### src/rtl/icache_perf_cnt.sv
// Instruction-cache performance counters: nine event counters with a one-cycle registered read port.
// Define ICACHE_PERF_SATURATE_EN to saturate counters instead of wrapping them.
module icache_perf_cnt #(
   parameter int unsigned NR_FETCH_PORTS = 1,
   parameter int unsigned CNT_WIDTH      = 32
) (
   input  logic                                clk_i,
   input  logic                                rst_i,
   input  logic [NR_FETCH_PORTS-1:0][4:0]      l0_events_i,
   input  logic [3:0]                          l1_events_i,
   input  logic                                enable_i,
   input  logic                                clear_i,
   input  logic                                rd_valid_i,
   input  logic [3:0]                          rd_addr_i,
   output logic                                rd_rvalid_o,
   output logic [CNT_WIDTH-1:0]                rd_data_o,
   output logic                                rd_err_o,
   output logic [8:0]                          ovf_o
);

   localparam int unsigned NR_CNT = 9;
   localparam int unsigned INC_W  = 5;
   localparam int unsigned SUM_W  = CNT_WIDTH + 1;

   // Event bits follow the packed-struct order of the cache event types:
   // L0 {miss, hit, prefetch, double_hit, stall}, L1 {miss, hit, stall, handler_stall}, MSB first.
   logic [CNT_WIDTH-1:0] cnt_vec [16];
   logic                 rd_rvalid_reg;
   logic [CNT_WIDTH-1:0] rd_data_reg;
   logic                 rd_err_reg;
   logic                 rd_addr_bad;

   genvar gi;
   generate
      for (gi = 0; gi < NR_CNT; gi++) begin : g_cnt
         logic [INC_W-1:0]     inc;
         logic [SUM_W-1:0]     sum;
         logic [CNT_WIDTH-1:0] cnt_next;
         logic [CNT_WIDTH-1:0] cnt_reg;
         logic                 ovf_reg;

         if (gi < 5) begin : g_l0
            always_comb begin
               inc = '0;
               for (int p = 0; p < NR_FETCH_PORTS; p++) begin
                  inc = inc + INC_W'(l0_events_i[p][4-gi]);
               end
            end
         end else begin : g_l1
            assign inc = INC_W'(l1_events_i[8-gi]);
         end

         // The increment is at most 16, so a single carry bit flags every overflow.
         assign sum = {1'b0, cnt_reg} + SUM_W'(inc);
`ifdef ICACHE_PERF_SATURATE_EN
         assign cnt_next = sum[CNT_WIDTH] ? {CNT_WIDTH{1'b1}} : sum[CNT_WIDTH-1:0];
`else
         assign cnt_next = sum[CNT_WIDTH-1:0];
`endif

         always_ff @(posedge clk_i or posedge rst_i) begin
            if (rst_i) begin
               cnt_reg <= '0;
               ovf_reg <= 1'b0;
            end else if (clear_i) begin
               cnt_reg <= '0;
               ovf_reg <= 1'b0;
            end else if (enable_i) begin
               cnt_reg <= cnt_next;
               if (sum[CNT_WIDTH]) begin
                  ovf_reg <= 1'b1;
               end
            end
         end

         assign cnt_vec[gi] = cnt_reg;
         assign ovf_o[gi]   = ovf_reg;
      end

      // Unmapped indices read as zero so the read mux needs no range guard.
      for (gi = NR_CNT; gi < 16; gi++) begin : g_unmapped
         assign cnt_vec[gi] = '0;
      end
   endgenerate

   assign rd_addr_bad = (rd_addr_i > 4'd8);

   always_ff @(posedge clk_i or posedge rst_i) begin
      if (rst_i) begin
         rd_rvalid_reg <= 1'b0;
         rd_data_reg   <= '0;
         rd_err_reg    <= 1'b0;
      end else begin
         rd_rvalid_reg <= rd_valid_i;
         rd_err_reg    <= rd_valid_i & rd_addr_bad;
         if (rd_valid_i) begin
            rd_data_reg <= cnt_vec[rd_addr_i];
         end
      end
   end

   assign rd_rvalid_o = rd_rvalid_reg;
   assign rd_data_o   = rd_data_reg;
   assign rd_err_o    = rd_err_reg;

endmodule

### config.mk
export PLATFORM = ihp-sg13g2
export DESIGN_NAME = icache_perf_cnt
export DESIGN_NICKNAME = d
export VERILOG_FILES = /design/src/rtl/icache_perf_cnt.sv
export SDC_FILE = /design/constraint.sdc
export NUM_CORES = 1
export LEC_CHECK = 0
export ABC_AREA = 0
export BUFFER_PORTS_ARGS = -buffer_cell sg13g2_buf_4
export CAP_MARGIN = 10
export CORE_ASPECT_RATIO = 0.6
export CORE_UTILIZATION = 30
export CTS_BUF_LIST = sg13g2_buf_16
export CTS_CLUSTER_SIZE = 6
export DETAILED_ROUTE_END_ITERATION = 7
export GPL_TIMING_DRIVEN = 0
export SLEW_MARGIN = 40
export SYNTH_ARGS = -nofsm -noshare
export SYNTH_HDL_FRONTEND = slang
export SYNTH_SLANG_ARGS = --single-unit
### constraint.sdc
create_clock -name clk_i -period 7.2 [get_ports clk_i]
set_input_delay 0.36 -clock clk_i [delete_from_list [all_inputs] [get_ports clk_i]]
set_output_delay 0.36 -clock clk_i [all_outputs]
set_load 0.03 [all_outputs]
==> results.md, run 1 <==
* Worst clock skew at roughly 8.3 ps
* Drt first pass iters at 5
* Die width at 470 um
* Routed len/inst at roughly 35 um
* H-tree levels at 3
* Commonest register cell after synthesis: dfrbpq_1
* Cell count after synthesis at 2028
* Final nets at 2313
* Filler Cells Inserted at 6946
* Number of placed instances, taps included at ~2200
* Post-CTS sizing at 0
* Fraction of layout cells with a size suffix above 1 at 0.0736
* Register area share after synthesis at 0.477
* Slew Limit Fails at 0
* FF+latch count, synth at ~330
* Max-fanout violation count at 0
* Die height at ~300 um
* Via count at about 15000
* Critical path's slowest cell: mux4_1
* CP Max Fanout at 8
* TritonCTS Buffers at 65
* Largest net degree at the start of global routing at 9
* Setup_tns at 0 ps
* Final hold vios at 0
* Postcts setup bufs at 0
* Antenna Violating Nets Remaining at 0
* Hold Path Sink: rd_rvalid_o$_DFF_PP0_
* Area occupied by multi-input gates at 0.0152 sq mm
* Global placement routability congestion at 0.468
* Max Fclk at 0.469 GHz
* Final count of negative-setup-slack endpoints at 0
* Setup crit start kind: primary input
* YS warnings at 1
* Reg2reg end: g_cnt[0].cnt_reg[31]$_DFFE_PP0P_
* CTS clk-pin slew, worst paths at 20 ps
* CTS Buffer Depth at 3
* Initial Util at 0.305
* Number of global-route vias before repair at about 15000
* CTS tree: built
* PortBufs at 53
* Max reg flops at 288
* Ranking of synthesized cells by area: dfrbpq_1, xor2_1, nor2_1
* Die footprint at 0.139 sq mm
* WHS Path Cells at 1
* Max-cap violation count at 0
* Core box area at between 0.1 and 0.15 sq mm
* RSZ-0062 raised after global routing: no
* Clk root buf: buf_16
* Synth top area share at 0.477
* Worst EP required at approximately 7400 ps
* Status: completed
* CP Cell Sequence: buf_2 > buf_1 > buf_1 > buf_1 > buf_1 > buf_2 > buf_1 > mux4_1 > o21ai_1 > a22oi_1
* Post-Syn Nets at a little over 2000
* Tap cells at 0
* WP data arrival at 2280 ps
* Final Critical Period at 2130 ps
* Mean Syn Cell Area at ~17 sq um
* CTS sink count at around 330
* Launching point of the worst reg2reg path: g_cnt[0].cnt_reg[12]$_DFFE_PP0P_
* Relative slew slack at 0.788
* Ant diodes at 0
* Pleak at between 4000 and 5000 nW
* Pwr Density at approximately 120 mW/mm^2
* GRT overflow at 0
* Final wirelength at ~81000 um
* Final non-filler cell total at ~2300
* Initial antenna violation count at 0
* Clock latency on the worst-skew pair at ~290 ps
* Hold Path Origin: rd_valid_i
* Io pins at about 60
* Total track usage at 0.0749
* Synth cell types at 31
* Critical Path End Type: flop
* Worst slew pin tran at around 530 ps
* Storage cell area at approximately 0.016 sq mm
* Row cnt at 68
* R2R depth at 7
* DRC viols at 0
* Setup slack, reg-to-reg at between 5000 and 6000 ps
* Critical Path Most Common Cell: buf_1
* First-pass GRT wire length at 119000 um
* Avg Vias per Cell at 6.43
* Hold_buf cts at 0
* Synthesized area at 0.0340 sq mm
* Slowest stage delay, CP at 280 ps
* Worst hold path type: primary input to flop
* Layout area overhead at 14.1%
* Setup Crit Path Kind: primary input to flop
* First DRT Iteration DRCs at roughly 1100
* Peak VDD IR at 8.56 mV
* Final period utilization at 0.296
* Post-DP HPWL at about 66000 um
* Post-synth top area cell: dfrbpq_1
-- worst max-delay path, delay by kind of cell --
kind	cells	cell delay [ps]
mux	1	280
compound gates	2	390
buf+inv	7	1260
-- routing by layer --
layer   track usage  vias up  routed length [um]
Metal1            -     7591                   -
Metal2        0.149     6802               34800
Metal3        0.149      336               44200
Metal4      0.00102       17                2020
Metal5            0        -                 234
-- kinds of logic (layout without fill, tap and decap cells) --
family / after synthesis / count (layout) / synth area share
AOI/OAI and AO/OA: 172 / 172 / 0.0511
and+or+nand+nor: 832 / 832 / 0.218
DFF: 331 / 331 / 0.477
xor gates and xnor gates: 259 / 259 / 0.111
buffers and inverters: 359 / 626 / 0.0771
muxes: 75 / 75 / 0.0659
-- through the flow --
| step | hold slack, ps | setup WS, ps | utilization | total power, mW | instance area, sq um |
|---|---|---|---|---|---|
| finish | 164 | 5070 | 0.348 | 4.67 | 38800 |
| global route | 100 | 5010 | 0.348 | 4.76 | 38800 |
| detailed placement | 287 | 4830 | 0.321 | 2.75 | 35800 |
| floorplan | 260 | 1060 | - | 2.70 | 34000 |
| global placement | 285 | -1590 | 0.312 | 2.78 | 34800 |
| CTS | 99.5 | 5180 | 0.348 | 4.67 | 38800 |
-- power by group --
group / switching [mW] / total, mW / internal (mW)
clock network: 0.625 / 1.94 / 1.31
registers: 0.00812 / 2.52 / 2.51
logic: 0.129 / 0.208 / 0.0790
-- layout make-up --
| type | count | area share |
|---|---|---|
| Sequential cell | 331 | 0.418 |
| Clock inverter | 2 | 0.000421 |
| Inverter | 52 | 0.00730 |
| Multi-Input combinational cell | 1338 | 0.391 |
| Timing Repair Buffer | 200 | 0.0473 |
| Clock buffer | 65 | 0.0760 |
| Buffer | 307 | 0.0602 |
-- worst max path at each step --
stage	slack, ps	from	endpoint	cells past startpoint
after global routing	5010	rd_addr_i[2]	rd_data_o[13]$_DFFE_PP0P_	10
after CTS	5180	rd_addr_i[2]	rd_data_o[13]$_DFFE_PP0P_	10
after detailed placement	4830	rd_addr_i[2]	rd_data_o[13]$_DFFE_PP0P_	10
after global placement	-1590	rst_i	g_cnt[8].cnt_reg[21]$_DFFE_PP0P_	2
after floorplan	1060	rst_i	g_cnt[0].cnt_reg[0]$_DFFE_PP0P_	1
final	5070	rd_addr_i[2]	rd_data_o[16]$_DFFE_PP0P_	10
-- cell usage after synthesis (31+ instances only) --
cell / n
dfrbpq_1: 331
nor2_1: 316
buf_1: 269
xor2_1: 194
nand4_1: 110
nand3_1: 98
nand2_1: 91
xnor2_1: 65
a21oi_1: 64
o21ai_1: 53
inv_1: 52
mux4_1: 44
and2_1: 42
nor2b_1: 42
buf_2: 34
a22oi_1: 32
mux2_1: 31
-- cell usage in the layout, fill, tap and decap left out, types with 20 or more instances in the layout --
master,Yosys,final
buf_1,269,416
dfrbpq_1,331,331
nor2_1,316,316
xor2_1,194,194
nand4_1,110,110
nand3_1,98,98
nand2_1,91,91
xnor2_1,65,65
buf_16,0,65
a21oi_1,64,64
buf_4,2,55
inv_1,52,53
o21ai_1,53,53
mux4_1,44,44
and2_1,42,42
nor2b_1,42,42
buf_2,34,34
a22oi_1,32,32
mux2_1,31,31
nand2b_1,29,29
and4_1,25,25
nor3_1,21,21
a221oi_1,20,20
Power figures use the tool's default switching activity.
==> run 2: changes to the inputs <==
==> constraint.sdc (replaced) <==
create_clock -name clk_i -period 1.9 [get_ports clk_i]
set_input_delay 0.095 -clock clk_i [delete_from_list [all_inputs] [get_ports clk_i]]
set_output_delay 0.095 -clock clk_i [all_outputs]
set_load 0.03 [all_outputs]
==> results.md, run 2 (synthesis gave the netlist of run 1 again) <==
* Status: completed
* CTS sink count at 331 (unchanged)
* Setup crit start kind: primary input
* WP data arrival at 1920 ps (-360 ps)
* Dpl ws at -228 ps (-5060 ps)
* Final period utilization at 0.936
* Io pins at 61 (unchanged)
* Design Area, Final at 0.0388 sq mm (+0.13%)
* Avg Vias per Cell at 6.50 (+1.1%)
* Metal2 wire length at 34100 um (-2.0%)
* Max reg flops at 288 (unchanged)
* Pwr Density at 456 mW/mm^2 (+280%)
* Setup WS post-layout at 122 ps (-4950 ps)
* Worst EP required at 2040 ps (-5310 ps)
* CP Cell Sequence: buf_2 > buf_1 > buf_1 > buf_1 > buf_2 > buf_2 > buf_1 > mux4_1 > o21ai_1 > a22oi_1
* Pleak at 4780 nW (about the same)
* Worst hold path type: primary input to flop
* Hold Path Sink: g_cnt[7].cnt_reg[0]$_DFFE_PP0P_
* Layout area overhead at 14.3%
* Launching point of the worst reg2reg path: g_cnt[0].cnt_reg[17]$_DFFE_PP0P_
* Worst slew pin tran at 421 ps (-112 ps)
* Hold Path Origin: l1_events_i[1]
* TritonCTS Buffers at 65 (unchanged)
* Antenna Violating Nets Remaining at 0 (unchanged)
* Core box area at 0.112 sq mm (unchanged)
* Final hold vios at 0 (unchanged)
* Final non-filler cell total at 2297 (+0.087%)
* Setup_tns at 0 ps (unchanged)
* CTS Buffer Depth at 3 (unchanged)
* Routed len/inst at 35.3 um (-0.33%)
* First-pass GRT wire length at 119000 um (about the same)
* Final wirelength at 81100 um (-0.24%)
* DRC viols at 0 (unchanged)
* First DRT Iteration DRCs at 953 (-10%)
* H-tree levels at 3 (unchanged)
* CTS tree: built
* Most frequent cells in the layout: buf_1, dfrbpq_1, nor2_1, xor2_1, nand4_1
* Number of global-route vias before repair at 15264 (-0.039%)
* Row cnt at 68 (unchanged)
* Crit path buffers/inverters at 7 (unchanged)
* Slowest stage delay, CP at 270 ps (about the same)
* Commonest non-fill, non-tap cell in the layout: buf_1
* Max Fclk at roughly 0.56 GHz
* Core Util, Final at 0.348 (+0.000456)
* Final Critical Period at between 1500 and 2000 ps
* Clk root buf: buf_16
* Die height at 296 um (unchanged)
* Placed cell areas at 0.0358 sq mm (about the same)
* Die footprint at 0.139 sq mm (unchanged)
* Initial antenna violation count at 0 (unchanged)
* Final nets at 2315 (+0.086%)
* WHS Path Cells at 4 (+3)
* Ant diodes at 0 (unchanged)
* Die width at 470 um (unchanged)
* Reg2reg end: g_cnt[0].cnt_reg[31]$_DFFE_PP0P_
* Number of placed instances, taps included at 2228 (unchanged)
* Total track usage at 0.0750 (+0.0000869)
* Largest net degree at the start of global routing at 9 (unchanged)
* Metal4 wire len at 2510 um (+25%)
* Tap cells at 0 (unchanged)
* Critical Path Most Common Cell: buf_1
* Final count of negative-setup-slack endpoints at 0 (unchanged)
* Global placement routability congestion at 0.469 (+0.21%)
* GRT overflow at 0 (unchanged)
* Setup Crit Path Kind: primary input to flop
* Max-fanout violation count at 0 (unchanged)
* Relative slew slack at 0.832 (+0.0446)
* Via count at 14921 (+1.2%)
* Fraction of layout cells with a size suffix above 1 at 0.0758 (+0.00211)
* Slew Limit Fails at 0 (unchanged)
* Filler Cells Inserted at 6946 (unchanged)
* Peak VDD IR at 10.4 mV (+21%)
* Hold_ws at 58.5 ps (-105 ps)
* Post-DP HPWL at 65600 um (-0.21%)
* Max-cap violation count at 0 (unchanged)
* Worst clock skew at 6.70 ps (-1.63 ps)
* Pwr Total at 17.7 mW (+280%)
* RSZ-0062 raised after global routing: no
* CTS clk-pin slew, worst paths at 20 ps (about the same)
* Drt first pass iters at 5 (unchanged)
* CP Max Fanout at 8 (unchanged)
* PortBufs at 53 (unchanged)
* Top Family by Delay on Critical Path: buffers and inverters
* R2R depth at 7 (unchanged)
* Metal3 WL post-DR at 44200 um (about the same)
* Critical Path End Type: flop
* Critical path's slowest cell: mux4_1
* Clock latency on the worst-skew pair at 290 ps (about the same)
* Setup slack, reg-to-reg at 180 ps (-5140 ps)
* Initial Util at 0.305 (unchanged)
-- run 2: cell count changes in the layout (fill, tap and decap cells not counted), sizes merged --
cell and change:
buf +1, dlygate4sd3 +1
-- run 2: report_power, final --
group          switching, mW  internal (mW)
clock network           2.37           4.97
logic                  0.492          0.301
registers             0.0303           9.52
total                   2.90           14.8
-- run 2: routing by layer --
layer / share of wire / vias up / GRT usage
Metal1: - / 7603 / -
Metal2: 0.42 / 6878 / 0.151
Metal3: 0.54 / 422 / 0.148
Metal4: 0.031 / 18 / 0.000841
Metal5: 0.0032 / - / 0
-- run 2: worst max-delay path by stage --
stage | startpoint | endpoint | slack (ps) | depth (start not counted)
floorplan | rst_i | g_cnt[0].cnt_reg[0]$_DFFE_PP0P_ | 160 | 1
finish | rd_addr_i[2] | rd_data_o[24]$_DFFE_PP0P_ | 120 | 10
detailed placement | rd_addr_i[2] | rd_data_o[13]$_DFFE_PP0P_ | -230 | 10
CTS | g_cnt[0].cnt_reg[17]$_DFFE_PP0P_ | g_cnt[0].cnt_reg[31]$_DFFE_PP0P_ | 30 | 7
global route | g_cnt[0].cnt_reg[17]$_DFFE_PP0P_ | g_cnt[0].cnt_reg[31]$_DFFE_PP0P_ | 60 | 7
global placement | rst_i | g_cnt[8].cnt_reg[21]$_DFFE_PP0P_ | -880 | 2
-- run 2: worst min-delay path, delay by kind of cell --
kind                      cells  cell delay (ps)
xor gates and xnor gates      1               80
buffers and inverters         1               60
and+or+nand+nor               2               70
-- run 2: cell type report --
cell class	instances	area [sq um]	share of cell area
buffer	307	2340	0.0602
clock inverter	2	16.3	0.000420
inverter	52	288	0.00743
clock buffer	65	2950	0.0759
sequential	331	16200	0.418
timing repair buffer	202	1870	0.0482
multi-input combinational	1338	15200	0.390
-- run 2: timing repair --
item | in CTS | in global routing
setup endpoints to repair | 0 | 11
setup buffers | 0 | 1
hold buffers | 1 | 0
endpoints found under the hold margin | 1 | 0
gates resized for setup | 0 | 3
==> run 3: changes to the inputs <==
--- a/config.mk
+++ b/config.mk
@@ -9,11 +9,12 @@
 export BUFFER_PORTS_ARGS = -buffer_cell sg13g2_buf_4
 export CAP_MARGIN = 10
 export CORE_ASPECT_RATIO = 0.6
-export CORE_UTILIZATION = 30
+export CORE_UTILIZATION = 56
 export CTS_BUF_LIST = sg13g2_buf_16
 export CTS_CLUSTER_SIZE = 6
 export DETAILED_ROUTE_END_ITERATION = 7
 export GPL_TIMING_DRIVEN = 0
+export PLACE_DENSITY = 0.78
 export SLEW_MARGIN = 40
 export SYNTH_ARGS = -nofsm -noshare
 export SYNTH_HDL_FRONTEND = slang
==> results.md, run 3 (synthesis gave the netlist of run 1 again) <==
* Status: completed
* Number of placed instances, taps included at 2229 (+0.045%)
* Final Critical Period at 1810 ps (+29.2 ps)
* Pwr Density at 454 mW/mm^2 (-0.23%)
* Setup crit start kind: primary input
* Relative slew slack at 0.833 (+0.000902)
* Core box area at 0.0601 sq mm (-46%)
* CTS tree: built
* Max reg flops at 288 (unchanged)
* Placed cell areas at 0.0358 sq mm (about the same)
* Reg2reg end: g_cnt[2].cnt_reg[31]$_DFFE_PP0P_
* Avg Vias per Cell at 6.56 (+1.0%)
* Die height at 226 um (-24%)
* Layout area overhead at 14.3% (about the same)
* CTS Buffer Depth at 3 (unchanged)
* Antenna Violating Nets Remaining at 0 (unchanged)
* Fraction of layout cells with a size suffix above 1 at 0.0753 (-0.000468)
* Metal2 wire length at 33700 um (-1.4%)
* Pleak at 1590 nW (-67%)
* CTS sink count at 331 (unchanged)
* Most frequent cells in the layout: buf_1, dfrbpq_1, nor2_1, xor2_1, nand4_1
* Clock power frac at 0.415 (about the same)
* Metal4 wire len at 3340 um (+33%)
* Gate power share at 0.044 (about the same)
* DRC viols at 0 (unchanged)
* Setup_tns at 0 ps (unchanged)
* Ant diodes at 0 (unchanged)
* Max-cap violation count at 0 (unchanged)
* Drt first pass iters at 4 (-1)
* Design Area, Final at 0.0388 sq mm (about the same)
* Routed len/inst at 32.9 um (-6.9%)
* Io pins at 61 (unchanged)
* Worst slew pin tran at 419 ps (-2.26 ps)
* Die width at 353 um (-25%)
* Pwr Total at 17.7 mW (-0.21%)
* Sw Share at 0.162 (-0.00153)
* Final wirelength at 75600 um (-6.8%)
* Final non-filler cell total at 2298 (+0.044%)
* WHS Path Cells at 4 (unchanged)
* Critical Path End Type: flop
* Number of global-route vias before repair at 15414 (+0.98%)
* Clk root buf: buf_16
* Final count of negative-setup-slack endpoints at 0 (unchanged)
* First DRT Iteration DRCs at 901 (-5.5%)
* Peak VDD IR at 14.1 mV (+36%)
* Launching point of the worst reg2reg path: g_cnt[2].cnt_reg[0]$_DFFE_PP0P_
* Final nets at 2316 (+0.043%)
* First-pass GRT wire length at 114000 um (-4.2%)
* CP Max Fanout at 8 (unchanged)
* Die footprint at 0.0797 sq mm (-43%)
* Tap cells at 0 (unchanged)
* R2R depth at 8 (+1)
* Total track usage at 0.123 (+0.0482)
* Largest net degree at the start of global routing at 9 (unchanged)
* Initial antenna violation count at 0 (unchanged)
* Global placement routability congestion at 0.507 (+8.0%)
* RSZ-0062 raised after global routing: no
* Worst hold path type: primary input to flop
* PortBufs at 53 (unchanged)
* Final period utilization at 0.951 (+0.0154)
* Final hold vios at 0 (unchanged)
* Max Fclk at 0.553 GHz (-1.6%)
* TritonCTS Buffers at 65 (unchanged)
* Metal3 WL post-DR at 38400 um (-13%)
* Setup slack, reg-to-reg at 150 ps (-30 ps)
* H-tree levels at 3 (unchanged)
* Setup crit end: rd_data_o[8]$_DFFE_PP0P_
* Worst EP required at 2060 ps (+20 ps)
* Post-DP HPWL at 59600 um (-9.1%)
* CTS clk-pin slew, worst paths at 20 ps (about the same)
* Row cnt at 50 (-26%)
* Clock latency on the worst-skew pair at 290 ps (about the same)
* Worst clock skew at 9.23 ps (+2.53 ps)
* Via count at 15082 (+1.1%)
* Max-fanout violation count at 0 (unchanged)
* P_int at 14.8 mW (about the same)
* GRT overflow at 0 (unchanged)
* Net switching power at 2.86 mW (-1.1%)
* Initial Util at 0.566 (+0.261)
* Sequential Power Share at 0.541 (about the same)
* Setup crit start: rd_addr_i[2]
* Setup Crit Path Kind: primary input to flop
* WP data arrival at 1960 ps (+40 ps)
* Slew Limit Fails at 0 (unchanged)
* Commonest non-fill, non-tap cell in the layout: buf_1
run 3: timing repair:
action	CTS	global route
gates resized for setup	0	2
setup endpoints to repair	0	8
hold endpoints to repair	1	0
setup buffers	0	1
hold buffers	1	0
run 3: per-layer routing:
metal   global-route usage  vias to the layer above  share of wire
Metal3               0.223                      530           0.51
Metal4             0.00898                       11          0.044
Metal1                   -                     7596              -
Metal5            0.000468                        -         0.0019
Metal2               0.264                     6945           0.45
run 3: how the worst min path moves through the flow:
| stage | slack, ps | end | start |
|---|---|---|---|
| floorplan | 130 | rd_rvalid_o$_DFF_PP0_ | rd_valid_i |
| global placement | 190 | rd_rvalid_o$_DFF_PP0_ | rd_valid_i |
| detailed placement | 190 | rd_rvalid_o$_DFF_PP0_ | rd_valid_i |
| CTS | 7 | g_cnt[7].cnt_reg[0]$_DFFE_PP0P_ | l1_events_i[1] |
| global route | 7 | g_cnt[7].cnt_reg[0]$_DFFE_PP0P_ | l1_events_i[1] |
| finish | 50 | g_cnt[7].cnt_reg[0]$_DFFE_PP0P_ | l1_events_i[1] |
run 3: power by group through the flow:
stage	Clock, mW	Combinational (mW)	Sequential, mW
6_report	7.33	0.770	9.55
5_1_grt	7.58	0.827	9.56
4_1_cts	7.32	0.768	9.55
3_5_place_dp	0	0.763	9.62
3_3_place_gp	0	0.677	9.67
2_1_floorplan	0	0.406	9.69
run 3: area by class of cell:
type	count	area, sq um
fillers	2785	21200
repair buffers	203	1870
multi-input cells	1338	15200
inverters	52	288
flip-flops and latches	331	16200
clock buffers	65	2950
plain buffers	307	2340
clock inverters	2	16.3
run 3: worst max-delay path: stages:
cell	delay, ps
buf_2	100
buf_1	110
buf_1	210
buf_1	190
buf_1	200
buf_2	180
buf_1	250
mux4_1	270
o21ai_1	240
a22oi_1	110
run 3: through the flow:
step / hold WS (ps) / setup WS [ps] / utilization
floorplan: 127 / 159 / -
global placement: 191 / -660 / 0.579
detailed placement: 192 / -145 / 0.597
CTS: 6.76 / 81.3 / 0.646
global route: 7.33 / 38.9 / 0.647
finish: 47.5 / 93.1 / 0.647
